--- src/rtl/popcount_pkg.sv ---
// Shared types and helpers for the nibble-serial popcount sequencer.
// Holds the FSM state encoding and the half-adder cell used by the counter.
package popcount_pkg;

    typedef enum logic [1:0] {
        IDLE,
        RUN,
        DONE
    } pc_state_t;

    localparam int NIBBLE_W = 4;

    // Half-adder cell: returns {carry, sum}.
    function automatic logic [1:0] half_add(
        input logic a,
        input logic b
    );
        return {a & b, a ^ b};
    endfunction

endpackage

--- src/rtl/nibble_ones_count.sv ---
// Combinational ones-counter for a single 4-bit nibble.
// Two pairwise half-adder sums are combined into a 0..4 result.
module nibble_ones_count
    import popcount_pkg::*;
(
    input  logic [NIBBLE_W-1:0] nibble,
    output logic [2:0]          count
);

    logic [1:0] pair_lo;
    logic [1:0] pair_hi;
    logic [1:0] sum_lsb;
    logic [1:0] sum_car;
    logic [1:0] sum_mid;

    // Pairwise sums of bits {1,0} and {3,2}, then a ripple combine.
    always_comb begin
        pair_lo = half_add(nibble[0], nibble[1]);
        pair_hi = half_add(nibble[2], nibble[3]);
        sum_lsb = half_add(pair_lo[0], pair_hi[0]);
        sum_car = half_add(pair_lo[1], pair_hi[1]);
        sum_mid = half_add(sum_car[0], sum_lsb[1]);
        count   = {sum_car[1] | sum_mid[1], sum_mid[0], sum_lsb[0]};
    end

endmodule

--- src/rtl/popcount_sequencer.sv ---
// Nibble-serial population counter between two valid/ready ports.
// One shared 4-input counter is reused for NIB cycles per word.
module popcount_sequencer
    import popcount_pkg::*;
#(
    parameter  int WIDTH = 16,
    localparam int NIB   = WIDTH / NIBBLE_W,
    localparam int CW    = $clog2(WIDTH + 1)
) (
    input  logic             clk,
    input  logic             rst,
    input  logic             in_valid,
    output logic             in_ready,
    input  logic [WIDTH-1:0] in_data,
    output logic             out_valid,
    input  logic             out_ready,
    output logic [CW-1:0]    out_count,
    output logic             busy
);

    localparam int            IW   = (NIB > 1) ? $clog2(NIB) : 1;
    localparam logic [IW-1:0] LAST = IW'(NIB - 1);

    generate
        if ((WIDTH % NIBBLE_W) != 0 || WIDTH < NIBBLE_W) begin : g_bad_width
            $error("popcount_sequencer: WIDTH must be a multiple of 4 and >= 4");
        end
    endgenerate

    pc_state_t        state;
    logic [WIDTH-1:0] shreg;
    logic [CW-1:0]    acc;
    logic [IW-1:0]    idx;
    logic [2:0]       nib_cnt;
    logic [CW-1:0]    acc_next;

    nibble_ones_count u_cnt (
        .nibble (shreg[NIBBLE_W-1:0]),
        .count  (nib_cnt)
    );

    // Running total including the nibble currently at the bottom of shreg.
    always_comb begin
        acc_next = acc + CW'(nib_cnt);
    end

    // Control FSM with datapath registers and registered handshake outputs.
    always_ff @(posedge clk) begin
        if (rst) begin
            state     <= IDLE;
            shreg     <= '0;
            acc       <= '0;
            idx       <= '0;
            in_ready  <= 1'b1;
            out_valid <= 1'b0;
            out_count <= '0;
            busy      <= 1'b0;
        end else begin
            unique case (state)
                IDLE: begin
                    if (in_valid) begin
                        shreg    <= in_data;
                        acc      <= '0;
                        idx      <= '0;
                        in_ready <= 1'b0;
                        busy     <= 1'b1;
                        state    <= RUN;
                    end
                end
                RUN: begin
                    acc   <= acc_next;
                    shreg <= shreg >> NIBBLE_W;
                    idx   <= idx + 1'b1;
                    if (idx == LAST) begin
                        out_count <= acc_next;
                        out_valid <= 1'b1;
                        state     <= DONE;
                    end
                end
                DONE: begin
                    if (out_ready) begin
                        out_valid <= 1'b0;
                        in_ready  <= 1'b1;
                        busy      <= 1'b0;
                        state     <= IDLE;
                    end
                end
                default: begin
                    state     <= IDLE;
                    in_ready  <= 1'b1;
                    out_valid <= 1'b0;
                    busy      <= 1'b0;
                end
            endcase
        end
    end

endmodule

--- config.mk ---
export PLATFORM = asap7
export DESIGN_NAME = popcount_sequencer
export DESIGN_NICKNAME = d
export VERILOG_FILES = /design/src/rtl/popcount_pkg.sv /design/src/rtl/nibble_ones_count.sv /design/src/rtl/popcount_sequencer.sv
export SDC_FILE = /design/constraint.sdc
export NUM_CORES = 1
export LEC_CHECK = 0
export BUFFER_PORTS_ARGS = -buffer_cell BUFx2_ASAP7_75t_R
export CAP_MARGIN = 20
export CORE_MARGIN = 1.2
export CORE_UTILIZATION = 53
export CORNER = TC
export CTS_BUF_LIST = BUFx4_ASAP7_75t_R
export CTS_CLUSTER_SIZE = 20
export DETAILED_ROUTE_END_ITERATION = 8
export PLACE_DENSITY = 0.79
export RECOVER_POWER = 25
export SYNTH_ARGS = -nofsm -noshare
export SYNTH_HDL_FRONTEND = slang
export SYNTH_SLANG_ARGS = --single-unit
export TNS_END_PERCENT = 20
--- constraint.sdc ---
# times in ps, capacitances in fF
create_clock -name clk -period 310 [get_ports clk]
set_input_delay 31 -clock clk [delete_from_list [all_inputs] [get_ports clk]]
set_output_delay 31 -clock clk [all_outputs]
set_load 2 [all_outputs]
==> reports/summary.txt, run 1 <==
Status: finished, violations left
Failing checks: negative setup slack
Remaining antenna violation count: 0
Mean Syn Cell Area: 0.1363 um^2
Worst-path maximum fanout: 4
Crit share post-route: 100.1%
Worst Hold Path Cells: 3
Critical Path End Type: flop
CTS tree: done
Hold Crit Endpoint: shreg[13]$_SDFFE_PP0P_
Die ar.: 88.15 um^2
Area added between synthesis and finish: 15.32%
Peak VDD IR: 2.267 mV
Max-Cap Viols: 0
DRT iter0 DRCs: 33
Ys flop type: DFFHQNx1
R2R Setup Slk: -0.4 ps
NumNets Final: 244
DRT Pass-1 Iters: 2
HPWL after DPL: 354.5 um
Number of global-route vias before repair: 1788
Clock buffer depth: 2
Post_cts resized: 0
Worst-path clk slew: 20 ps
Commonest non-fill, non-tap cells in the layout: 33 x DFFHQNx1, 27 x INVx1, 27 x BUFx2
Fmax achieved: 3.222 GHz
Total Power: 279.3 uW
Cts bufs inserted: 5
Clock skew: 2.360 ps
Delay-heaviest family, CP: XOR/XNOR gates
H-tree Lvls: 2
Wire per inst: 1.637 um
Hold slack final: 13.02 ps
Buffers added on ports: 27
Core area: 46.66 um^2
Leak: 24.05 nW
Routed vias/inst: 6.524
Commonest non-fill, non-tap cell in the layout: DFFHQNx1
Tmin final: 310.4 ps
Util after Layout: 64.00%
Fillers: 238
RR Endpoint: acc[2]$_SDFFE_PP0P_
Most Frequent Cell on Critical Path: XNOR2x2
Share of cells above drive strength 1: 39.46%
Crit path DAT: 353 ps
Global-route wire length before repair: 763 um
Initial core utilization: 55.50%
Synth Instances: 190
Yosys warns: 1
Slowest-stage cell, CP: DFFHQNx1
Tightest Pin Transition: 106.8 ps
Post-CTS Setup Repair Bufs: 0
Clock Latency Late Sink: 53 ps
Post-synthesis net count: 211
Final Hold Fails: 0
# setup viols final: 1
Setup crit start kind: flop
Chip height: 9.389 um
Vias: 1781
Worst-case reg-to-reg path depth: 8
FF-to-FF Start: shreg[3]$_SDFFE_PP0P_
Clock Sinks: 33
Synthesis-stage register bit count: 33
Largest stage delay, worst path: 68 ps
Max Slew Vio Count: 0
Max-slew headroom: 66.61%
Total Routing Usage GR: 6.570%
Hold path start: in_data[13]
Register area share after synthesis: 37.16%
Largest net degree at the start of global routing: 21
Die Wd: 9.389 um
CP Data Required Time: 353 ps
WP buf/inv: 0
Asr flop ratio synth: 0%
Final WL: 447 um
Clock Tree Root: BUFx4
CP Class: reg2reg
# DRC: 0
Pwr/cell area: 9353 mW/mm^2
Critical-path cell list: XNOR2x1 > XNOR2x2 > OR2x2 > FAx1 > XOR2x2 > XNOR2x2 > OAI22x1 > AND2x2
RSZ-0062 raised after global routing: true
IO Pins: 28
Gr ovfl total: 0
Final setup margin: -0.3704 ps
Cell Area, Synth: 25.89 um^2
Synth unique cells: 36
# hold bufs at CTS: 0
HP Class: in2reg
Routability cong.: 0.4804
Rows: 25
ANT cells: 0
[final cells by class]
type                    count  area, um^2  area share (%)
multi-input cells         116       13.85           46.39
flip-flops and latches     33       9.623           32.23
repair buffers             39       3.018           10.11
well taps                  50       1.458           4.883
inverters                  28       1.239           4.150
clock buffers               6      0.6124           2.051
clock inverters             1     0.05832          0.1953
[per-layer routing]
metal  GRT usage [%]  vias up  wire (um)
M1                 -      721          -
M2             13.07      960        161
M3             13.70       77        229
M4             2.546       23         32
M5             2.553        0         23
M6                 0        0          0
M7                 0        -          0
[kinds of logic (layout without fill, tap and decap cells)]
group / count (synthesis) / count (layout) / share of synthesized area, %
xor gates and xnor gates: 7 / 7 / 4.392
DFF: 33 / 33 / 37.16
adders and majority gates: 3 / 3 / 1.858
and+or+nand+nor: 47 / 47 / 17.51
AOI/OAI and AO/OA: 59 / 59 / 29.73
buffers and inverters: 41 / 74 / 9.347
[synth_stat cells (all sizes together), types with 5 or more instances]
cell type	n	area [um^2]
OA211	13	1.516
INV	28	1.239
NAND2	15	1.312
XNOR2	6	0.9769
AO22	7	0.9185
AO21	7	0.6269
DFFHQN	33	9.623
AOI211	13	2.274
OR3	7	0.6124
OA21	5	0.5103
AND3	5	0.4374
BUF	13	1.181
AND2	8	0.6998
[how the worst max path moves through the flow]
stage / to / startpoint / cells past startpoint
floorplan: acc[2]$_SDFFE_PP0P_ / shreg[2]$_SDFFE_PP0P_ / 9
global placement: acc[2]$_SDFFE_PP0P_ / shreg[1]$_SDFFE_PP0P_ / 8
detailed placement: acc[2]$_SDFFE_PP0P_ / shreg[3]$_SDFFE_PP0P_ / 8
CTS: acc[2]$_SDFFE_PP0P_ / shreg[3]$_SDFFE_PP0P_ / 8
global route: acc[2]$_SDFFE_PP0P_ / shreg[2]$_SDFFE_PP0P_ / 8
finish: acc[2]$_SDFFE_PP0P_ / shreg[3]$_SDFFE_PP0P_ / 8
[worst min-delay path: stages]
cell	delay (ps)
BUFx2	15
AO22x1	17
AND2x2	18
[sequential cells by signal, summed over array words and instances, names as in the netlist]
register   flops
shreg         16
acc            5
out_count      5
idx            2
state          2
busy           1
in_ready       1
out_valid      1
[through the flow]
stage | instance area, um^2 | setup WS [ps] | instances | setup TNS (ps)
after floorplan | 25.95 | -3.899 | 190 | -3.899
after global placement | 29.19 | 4.707 | 266 | 0
after detailed placement | 29.19 | -1.383 | 266 | -1.383
after CTS | 29.86 | 0.3177 | 273 | 0
after global routing | 29.86 | -6.187 | 273 | -9.861
final | 29.86 | -0.3704 | 273 | -0.3704
[power breakdown]
group / switching, mW / total, mW / internal [mW]
sequential: 0.00667 / 0.141 / 0.134
combinational: 0.0298 / 0.0622 / 0.0324
clock: 0.0403 / 0.0759 / 0.0357
total: 0.0768 / 0.279 / 0.202
Note: power is estimated with default switching activity, not from simulation.
==> run 2: changes to the inputs <==
--- a/config.mk
+++ b/config.mk
@@ -17,5 +17,7 @@
 export RECOVER_POWER = 25
 export SYNTH_ARGS = -nofsm -noshare
 export SYNTH_HDL_FRONTEND = slang
+export SYNTH_HIERARCHICAL = 1
+export SYNTH_MINIMUM_KEEP_SIZE = 0
 export SYNTH_SLANG_ARGS = --single-unit
 export TNS_END_PERCENT = 20
==> reports/summary.txt, run 2 <==
Mean Syn Cell Area: 0.1253 um^2 (-8.1%)
IO Pins: 28 (unchanged)
Worst-path maximum fanout: 3 (-1)
Max-slew headroom: 64.92% (-1.7 points)
Die Wd: 9.429 um (+0.43%)
Slowest-stage cell, CP: FAx1
Worst Hold Path Cells: 3 (unchanged)
Fmax achieved: 3.032 GHz (-5.9%)
Area added between synthesis and finish: 17.26%
Most Frequent Cell on Critical Path: FAx1
Synthesis-stage register bit count: 33 (unchanged)
Clock buffer depth: 2 (unchanged)
Max Slew Vio Count: 0 (unchanged)
Clock skew: 3.039 ps (+0.6788 ps)
Rows: 25 (unchanged)
Clock Latency Late Sink: 54 ps (about the same)
R2R Setup Slk: -20 ps (-19 ps)
Clock Sinks: 33 (unchanged)
Max FFs per register: 16 (unchanged)
Post-synthesis net count: 231 (+9.5%)
Total Power: 279.7 uW (+0.16%)
Critical Path End Type: flop
Vias: 1888 (+6.0%)
Peak VDD IR: 2.510 mV (+11%)
Critical-path cell list: INVx2 > XNOR2x2 > XNOR2x1 > AND2x2 > FAx1 > FAx1 > OR2x2 > OA211x2
Cts bufs inserted: 5 (unchanged)
Post-synth top cells: 33 x DFFHQNx1, 33 x INVx1, 20 x AND3x1
RSZ-0062 raised after global routing: true
Yosys warns: 33 (+32)
Status: finished, violations left
Setup crit start kind: flop
Wire per inst: 1.462 um (-11%)
Global-route wire length before repair: 735 um (-3.7%)
Pwr/cell area: 9111 mW/mm^2 (-2.6%)
Commonest non-fill, non-tap cell in the layout: DFFHQNx1
Routed vias/inst: 6.314 (-3.2%)
Largest net degree at the start of global routing: 28 (+33%)
Crit path DAT: 376 ps (+23 ps)
Ys flop type: DFFHQNx1
DRT iter0 DRCs: 57 (+73%)
Hold path start: out_ready
Clock Tree Root: BUFx4
# DRC: 0 (unchanged)
Gr ovfl total: 0 (unchanged)
Failing checks: negative setup slack
Chip height: 9.429 um (+0.43%)
Remaining antenna violation count: 0 (unchanged)
Final Hold Fails: 0 (unchanged)
Synth top area share: 36.75% (-0.41 points)
Commonest non-fill, non-tap cells in the layout: 33 x DFFHQNx1, 29 x INVx1, 28 x BUFx2
Routability cong.: 0.4819 (+0.31%)
Final WL: 437 um (-2.2%)
CP Data Required Time: 356 ps (+3 ps)
Crit share post-route: 106.4% (+6.3 points)
Die ar.: 88.91 um^2 (+0.85%)
Number of global-route vias before repair: 1806 (+1.0%)
ANT cells: 0 (unchanged)
Initial core utilization: 55.69% (+0.19 points)
Max-Cap Viols: 0 (unchanged)
Hold slack final: 2.329 ps (-10.69 ps)
Total Routing Usage GR: 6.318% (-0.25 points)
Asr flop ratio synth: 0% (unchanged)
Yosys top cell by area: DFFHQNx1
Core area: 47.02 um^2 (+0.78%)
Tightest Pin Transition: 112.3 ps (+5.421 ps)
Worst-case reg-to-reg path depth: 8 (unchanged)
Reg with most FFs: shreg
Synth top area cells: DFFHQNx1 37%, OA211x2 8.0%, AND3x1 6.7%
CP Class: reg2reg
CTS tree: done
Largest stage delay, worst path: 69 ps (about the same)
Leak: 27.33 nW (+14%)
# setup viols final: 6 (+5)
Tmin final: 329.8 ps (+19.46 ps)
FF-to-FF Start: shreg[0]$_SDFFE_PP0P_
Worst-path clk slew: 22 ps (+2 ps)
Hold Crit Endpoint: out_valid$_SDFFE_PP0P_
Share of cells above drive strength 1: 42.57% (+3.1 points)
Synth unique cells: 34 (-5.6%)
DRT Pass-1 Iters: 2 (unchanged)
Cell Area, Synth: 26.19 um^2 (+1.1%)
Top flop regs: shreg: 16 flops, acc: 5 flops, out_count: 5 flops
NumNets Final: 270 (+11%)
Final setup margin: -19.83 ps (-19.46 ps)
HPWL after DPL: 309.9 um (-13%)
HP Class: in2reg
Synth Instances: 209 (+10%)
Register area share after synthesis: 36.75% (-0.41 points)
H-tree Lvls: 2 (unchanged)
RR Endpoint: out_count[2]$_SDFFE_PP0P_
Buffers added on ports: 27 (unchanged)
==> run 2: layout make-up <==
type | instances | area [um^2]
Fill cell | 272 | 16.32
Tap cell | 50 | 1.458
Clock inverter | 3 | 0.1750
Clock buffer | 5 | 0.5103
Inverter | 35 | 1.691
Timing Repair Buffer | 47 | 3.820
Multi-Input combinational cell | 126 | 13.43
Sequential cell | 33 | 9.623
==> run 2: per-stage QoR <==
stage	instance area, um^2	std cells	setup WS [ps]	utilization, %	setup TNS [ps]
CTS	30.69	299	-15.97	65.27	-67.12
finish	30.71	299	-19.83	65.30	-91.52
global route	30.71	299	-30.84	65.30	-142.7
global placement	29.55	286	-20.49	62.85	-70.00
floorplan	26.21	209	-26.60	-	-90.88
detailed placement	29.55	286	-28.75	62.85	-100.3
==> run 2: what timing repair did <==
| action | 4_1_cts | 5_1_grt |
|---|---|---|
| setup buffers | 4 | 0 |
| setup endpoints to repair | 5 | 6 |
| hold buffers | 1 | 0 |
| pin swaps | 7 | 0 |
| resized for setup | 2 | 1 |
| endpoints found under the hold margin | 2 | 0 |
==> run 2: cell families (layout without fill, tap and decap cells) <==
logic type	count (synthesis)	count (layout)	share of synthesized area, %
simple gates	63	63	22.33
compound gates	56	56	24.33
buf+inv	50	90	12.03
flops	33	33	36.75
xor+xnor	4	4	2.506
fa+ha+maj	3	3	2.060
==> run 2: worst max-delay path by stage <==
| stage | startpoint | to | slack [ps] | depth (start not counted) |
|---|---|---|---|---|
| 2_1_floorplan | shreg[0]$_SDFFE_PP0P_ | out_count[2]$_SDFFE_PP0P_ | -27 | 8 |
| 3_3_place_gp | shreg[2]$_SDFFE_PP0P_ | out_count[2]$_SDFFE_PP0P_ | -20 | 8 |
| 3_5_place_dp | shreg[3]$_SDFFE_PP0P_ | out_count[2]$_SDFFE_PP0P_ | -29 | 8 |
| 4_1_cts | shreg[1]$_SDFFE_PP0P_ | out_count[2]$_SDFFE_PP0P_ | -16 | 8 |
| 5_1_grt | shreg[0]$_SDFFE_PP0P_ | out_count[2]$_SDFFE_PP0P_ | -31 | 8 |
| 6_report | shreg[0]$_SDFFE_PP0P_ | out_count[2]$_SDFFE_PP0P_ | -20 | 8 |
==> run 2: report_power, final <==
group	internal, mW	leakage [nW]	total, mW	switching (mW)
logic	0.0349	19.2	0.0649	0.0300
clock network	0.0316	0.750	0.0757	0.0441
registers	0.134	7.38	0.139	0.00490
total	0.201	27.3	0.280	0.0790
==> run 2: metal layers <==
| metal | part of all wire, % | routed length (um) | vias up | global-route usage (%) |
|---|---|---|---|---|
| M1 | - | - | 772 | - |
| M2 | 40 | 176 | 1009 | 13.36 |
| M3 | 48 | 208 | 88 | 12.46 |
| M4 | 8.2 | 36 | 19 | 2.778 |
| M5 | 3.4 | 15 | 0 | 2.071 |
| M6 | 0 | 0 | 0 | 0 |
| M7 | 0 | 0 | - | 0 |
==> run 2: worst max-delay path, delay by kind of cell, from the launching register on <==
family | cells | cell delay [ps]
AO/OA/AOI/OAI | 1 | 25
adder cells (fa/ha/maj) | 2 | 105
buffers and inverters | 1 | 16
flip-flops | 1 | 59
AND/OR/NAND/NOR | 2 | 55
XOR/XNOR | 2 | 61
==> run 3: changes to the inputs <==
--- a/config.mk
+++ b/config.mk
@@ -8,12 +8,12 @@
 export BUFFER_PORTS_ARGS = -buffer_cell BUFx2_ASAP7_75t_R
 export CAP_MARGIN = 20
 export CORE_MARGIN = 1.2
-export CORE_UTILIZATION = 53
+export CORE_UTILIZATION = 50
 export CORNER = TC
 export CTS_BUF_LIST = BUFx4_ASAP7_75t_R
 export CTS_CLUSTER_SIZE = 20
 export DETAILED_ROUTE_END_ITERATION = 8
-export PLACE_DENSITY = 0.79
+export PLACE_DENSITY = 0.75
 export RECOVER_POWER = 25
 export SYNTH_ARGS = -nofsm -noshare
 export SYNTH_HDL_FRONTEND = slang
==> reports/summary.txt, run 3 (synthesis results as in run 2) <==
Status: finished, violations left
Failing checks: negative setup slack
Max Slew Vio Count: 0 (unchanged)
Grt M3 use: 11.72% (-0.73 points)
H-tree Lvls: 2 (unchanged)
Clock Tree Root: BUFx4
Clock skew: 2.893 ps (-0.1459 ps)
Worst-path maximum fanout: 4 (+1)
Fmax achieved: 3.095 GHz (+2.1%)
Final setup margin: -13.11 ps (+6.724 ps)
Worst-path clk slew: 21 ps (about the same)
Share of cells above drive strength 1: 41.70% (-0.87 points)
DRT Pass-1 Iters: 2 (unchanged)
# setup viols final: 6 (unchanged)
Buffers added on ports: 27 (unchanged)
HPWL after DPL: 306.2 um (-1.2%)
R2R Setup Slk: -13 ps (+7 ps)
NumNets Final: 268 (-0.74%)
Core area: 50.42 um^2 (+7.2%)
Crit path DAT: 366 ps (-10 ps)
CP Class: reg2reg
IO Pins: 28 (unchanged)
Cts bufs inserted: 5 (unchanged)
Pwr/cell area: 9133 mW/mm^2 (+0.25%)
Slowest-stage cell, CP: FAx1
Max-slew headroom: 62.85% (-2.1 points)
Final WL: 414 um (-5.3%)
Reg with most FFs: shreg
M2 GRT Util: 12.28% (-1.1 points)
Setup TNS: -59.11 ps (+32.41 ps)
Area added between synthesis and finish: 16.93%
# DRC: 0 (unchanged)
Most Frequent Cell on Critical Path: FAx1
Design area: 30.62 um^2 (-0.28%)
Commonest non-fill, non-tap cell in the layout: DFFHQNx1
Util after Layout: 60.73% (-4.6 points)
CTS tree: done
Routability cong.: 0.5079 (+5.4%)
Tightest Pin Transition: 118.9 ps (+6.634 ps)
Chip height: 9.636 um (+2.2%)
Routed vias/inst: 6.134 (-2.9%)
Commonest non-fill, non-tap cells in the layout: 33 x DFFHQNx1, 29 x INVx1, 28 x BUFx2
Hold slack final: 4.356 ps (+2.028 ps)
Largest stage delay, worst path: 62 ps (-7 ps)
Number of global-route vias before repair: 1752 (-3.0%)
Total Routing Usage GR: 5.900% (-0.42 points)
Rows: 26 (+4.0%)
Initial core utilization: 51.94% (-3.8 points)
CP Data Required Time: 353 ps (-3 ps)
Critical Path End Type: flop
Tmin final: 323.1 ps (-6.723 ps)
Setup crit start kind: flop
DRT iter0 DRCs: 55 (-3.5%)
Max-Cap Viols: 0 (unchanged)
RSZ-0062 raised after global routing: true
Clock buffer depth: 2 (unchanged)
Area post-placement: 29.79 um^2 (+0.79%)
Clock Latency Late Sink: 54 ps (about the same)
Die ar.: 92.85 um^2 (+4.4%)
GR peak layer: M2
Remaining antenna violation count: 0 (unchanged)
Max FFs per register: 16 (unchanged)
Crit share post-route: 104.2% (-2.2 points)
Top flop regs: shreg: 16 flops, acc: 5 flops, out_count: 5 flops
Gr ovfl total: 0 (unchanged)
Largest net degree at the start of global routing: 31 (+11%)
Critical-path cell list: INVx2 > XNOR2x2 > XNOR2x1 > AND2x2 > FAx1 > FAx1 > OR2x2 > OA211x2
Post-CTS Setup Repair Bufs: 0 (-4)
ANT cells: 0 (unchanged)
Fillers: 284 (+4.4%)
M4 usage: 2.748% (-0.030 points)
Final Hold Fails: 0 (unchanged)
Global-route wire length before repair: 695 um (-5.4%)
HP Class: in2reg
Die Wd: 9.636 um (+2.2%)
Peak VDD IR: 2.445 mV (-2.6%)
Clock Sinks: 33 (unchanged)
Vias: 1834 (-2.9%)
Leak: 27.11 nW (-0.81%)
Wire per inst: 1.385 um (-5.3%)
-- run 3: cell count changes in the layout (fill, tap and decap cells not counted) --
cell	delta
INVx2	-1
BUFx4	+1
AND4x1	+1
BUFx3	-2
AND4x2	-1
-- run 3: final timing paths --
kind                                                 from                        end  cells past startpoint
worst max-delay path                shreg[1]$_SDFFE_PP0P_  out_count[2]$_SDFFE_PP0P_                      8
worst min-delay path                            out_ready     out_valid$_SDFFE_PP0P_                      3
worst max register to register      shreg[1]$_SDFFE_PP0P_  out_count[2]$_SDFFE_PP0P_                      8
worst min register to register  out_count[0]$_SDFFE_PP0P_  out_count[0]$_SDFFE_PP0P_                      3
-- run 3: per-stage QoR --
step	power [mW]	instances	setup slack, ps
6_report	0.2796	299	-13.11
5_1_grt	0.2885	299	-29.89
4_1_cts	0.2811	299	-14.63
3_5_place_dp	0.2057	290	-20.14
3_3_place_gp	0.2053	290	-18.23
2_1_floorplan	0.1921	209	-26.60
-- run 3: layer usage --
metal | up-vias | routed length [um]
M1 | 768 | -
M2 | 960 | 162
M3 | 89 | 198
M4 | 17 | 40
M5 | 0 | 13
M6 | 0 | 0
M7 | - | 0
-- run 3: cell type report --
cell class              count  area, um^2  area share (%)
well taps                  52       1.516           4.952
inverters                  35       1.691           5.524
clock inverters             2      0.1166          0.3810
flip-flops and latches     33       9.623           31.43
clock buffers               6      0.6124           2.000
multi-input cells         126       13.41           43.81
repair buffers             45       3.645           11.90
-- run 3: timing repair --
action | in CTS | in global routing
hold endpoints to repair | 2 | 0
gates resized for setup | 2 | 0
pin swaps | 6 | 1
hold buffers | 1 | 0
setup endpoints to repair | 6 | 6
-- run 3: report_power, final --
group | internal [mW] | leakage [nW] | switching [mW]
Sequential | 0.134 | 7.38 | 0.00483
Clock | 0.0364 | 0.819 | 0.0424
Combinational | 0.0330 | 18.9 | 0.0287
Total | 0.204 | 27.1 | 0.0759
-- run 3: worst max-delay path, delay by kind of cell (launching register included) --
family,cells,cell delay [ps]
AO/OA/AOI/OAI,1,25
XOR/XNOR,2,60
adder cells (fa/ha/maj),2,97
buffers and inverters,1,17
flip-flops,1,58
AND/OR/NAND/NOR,2,53
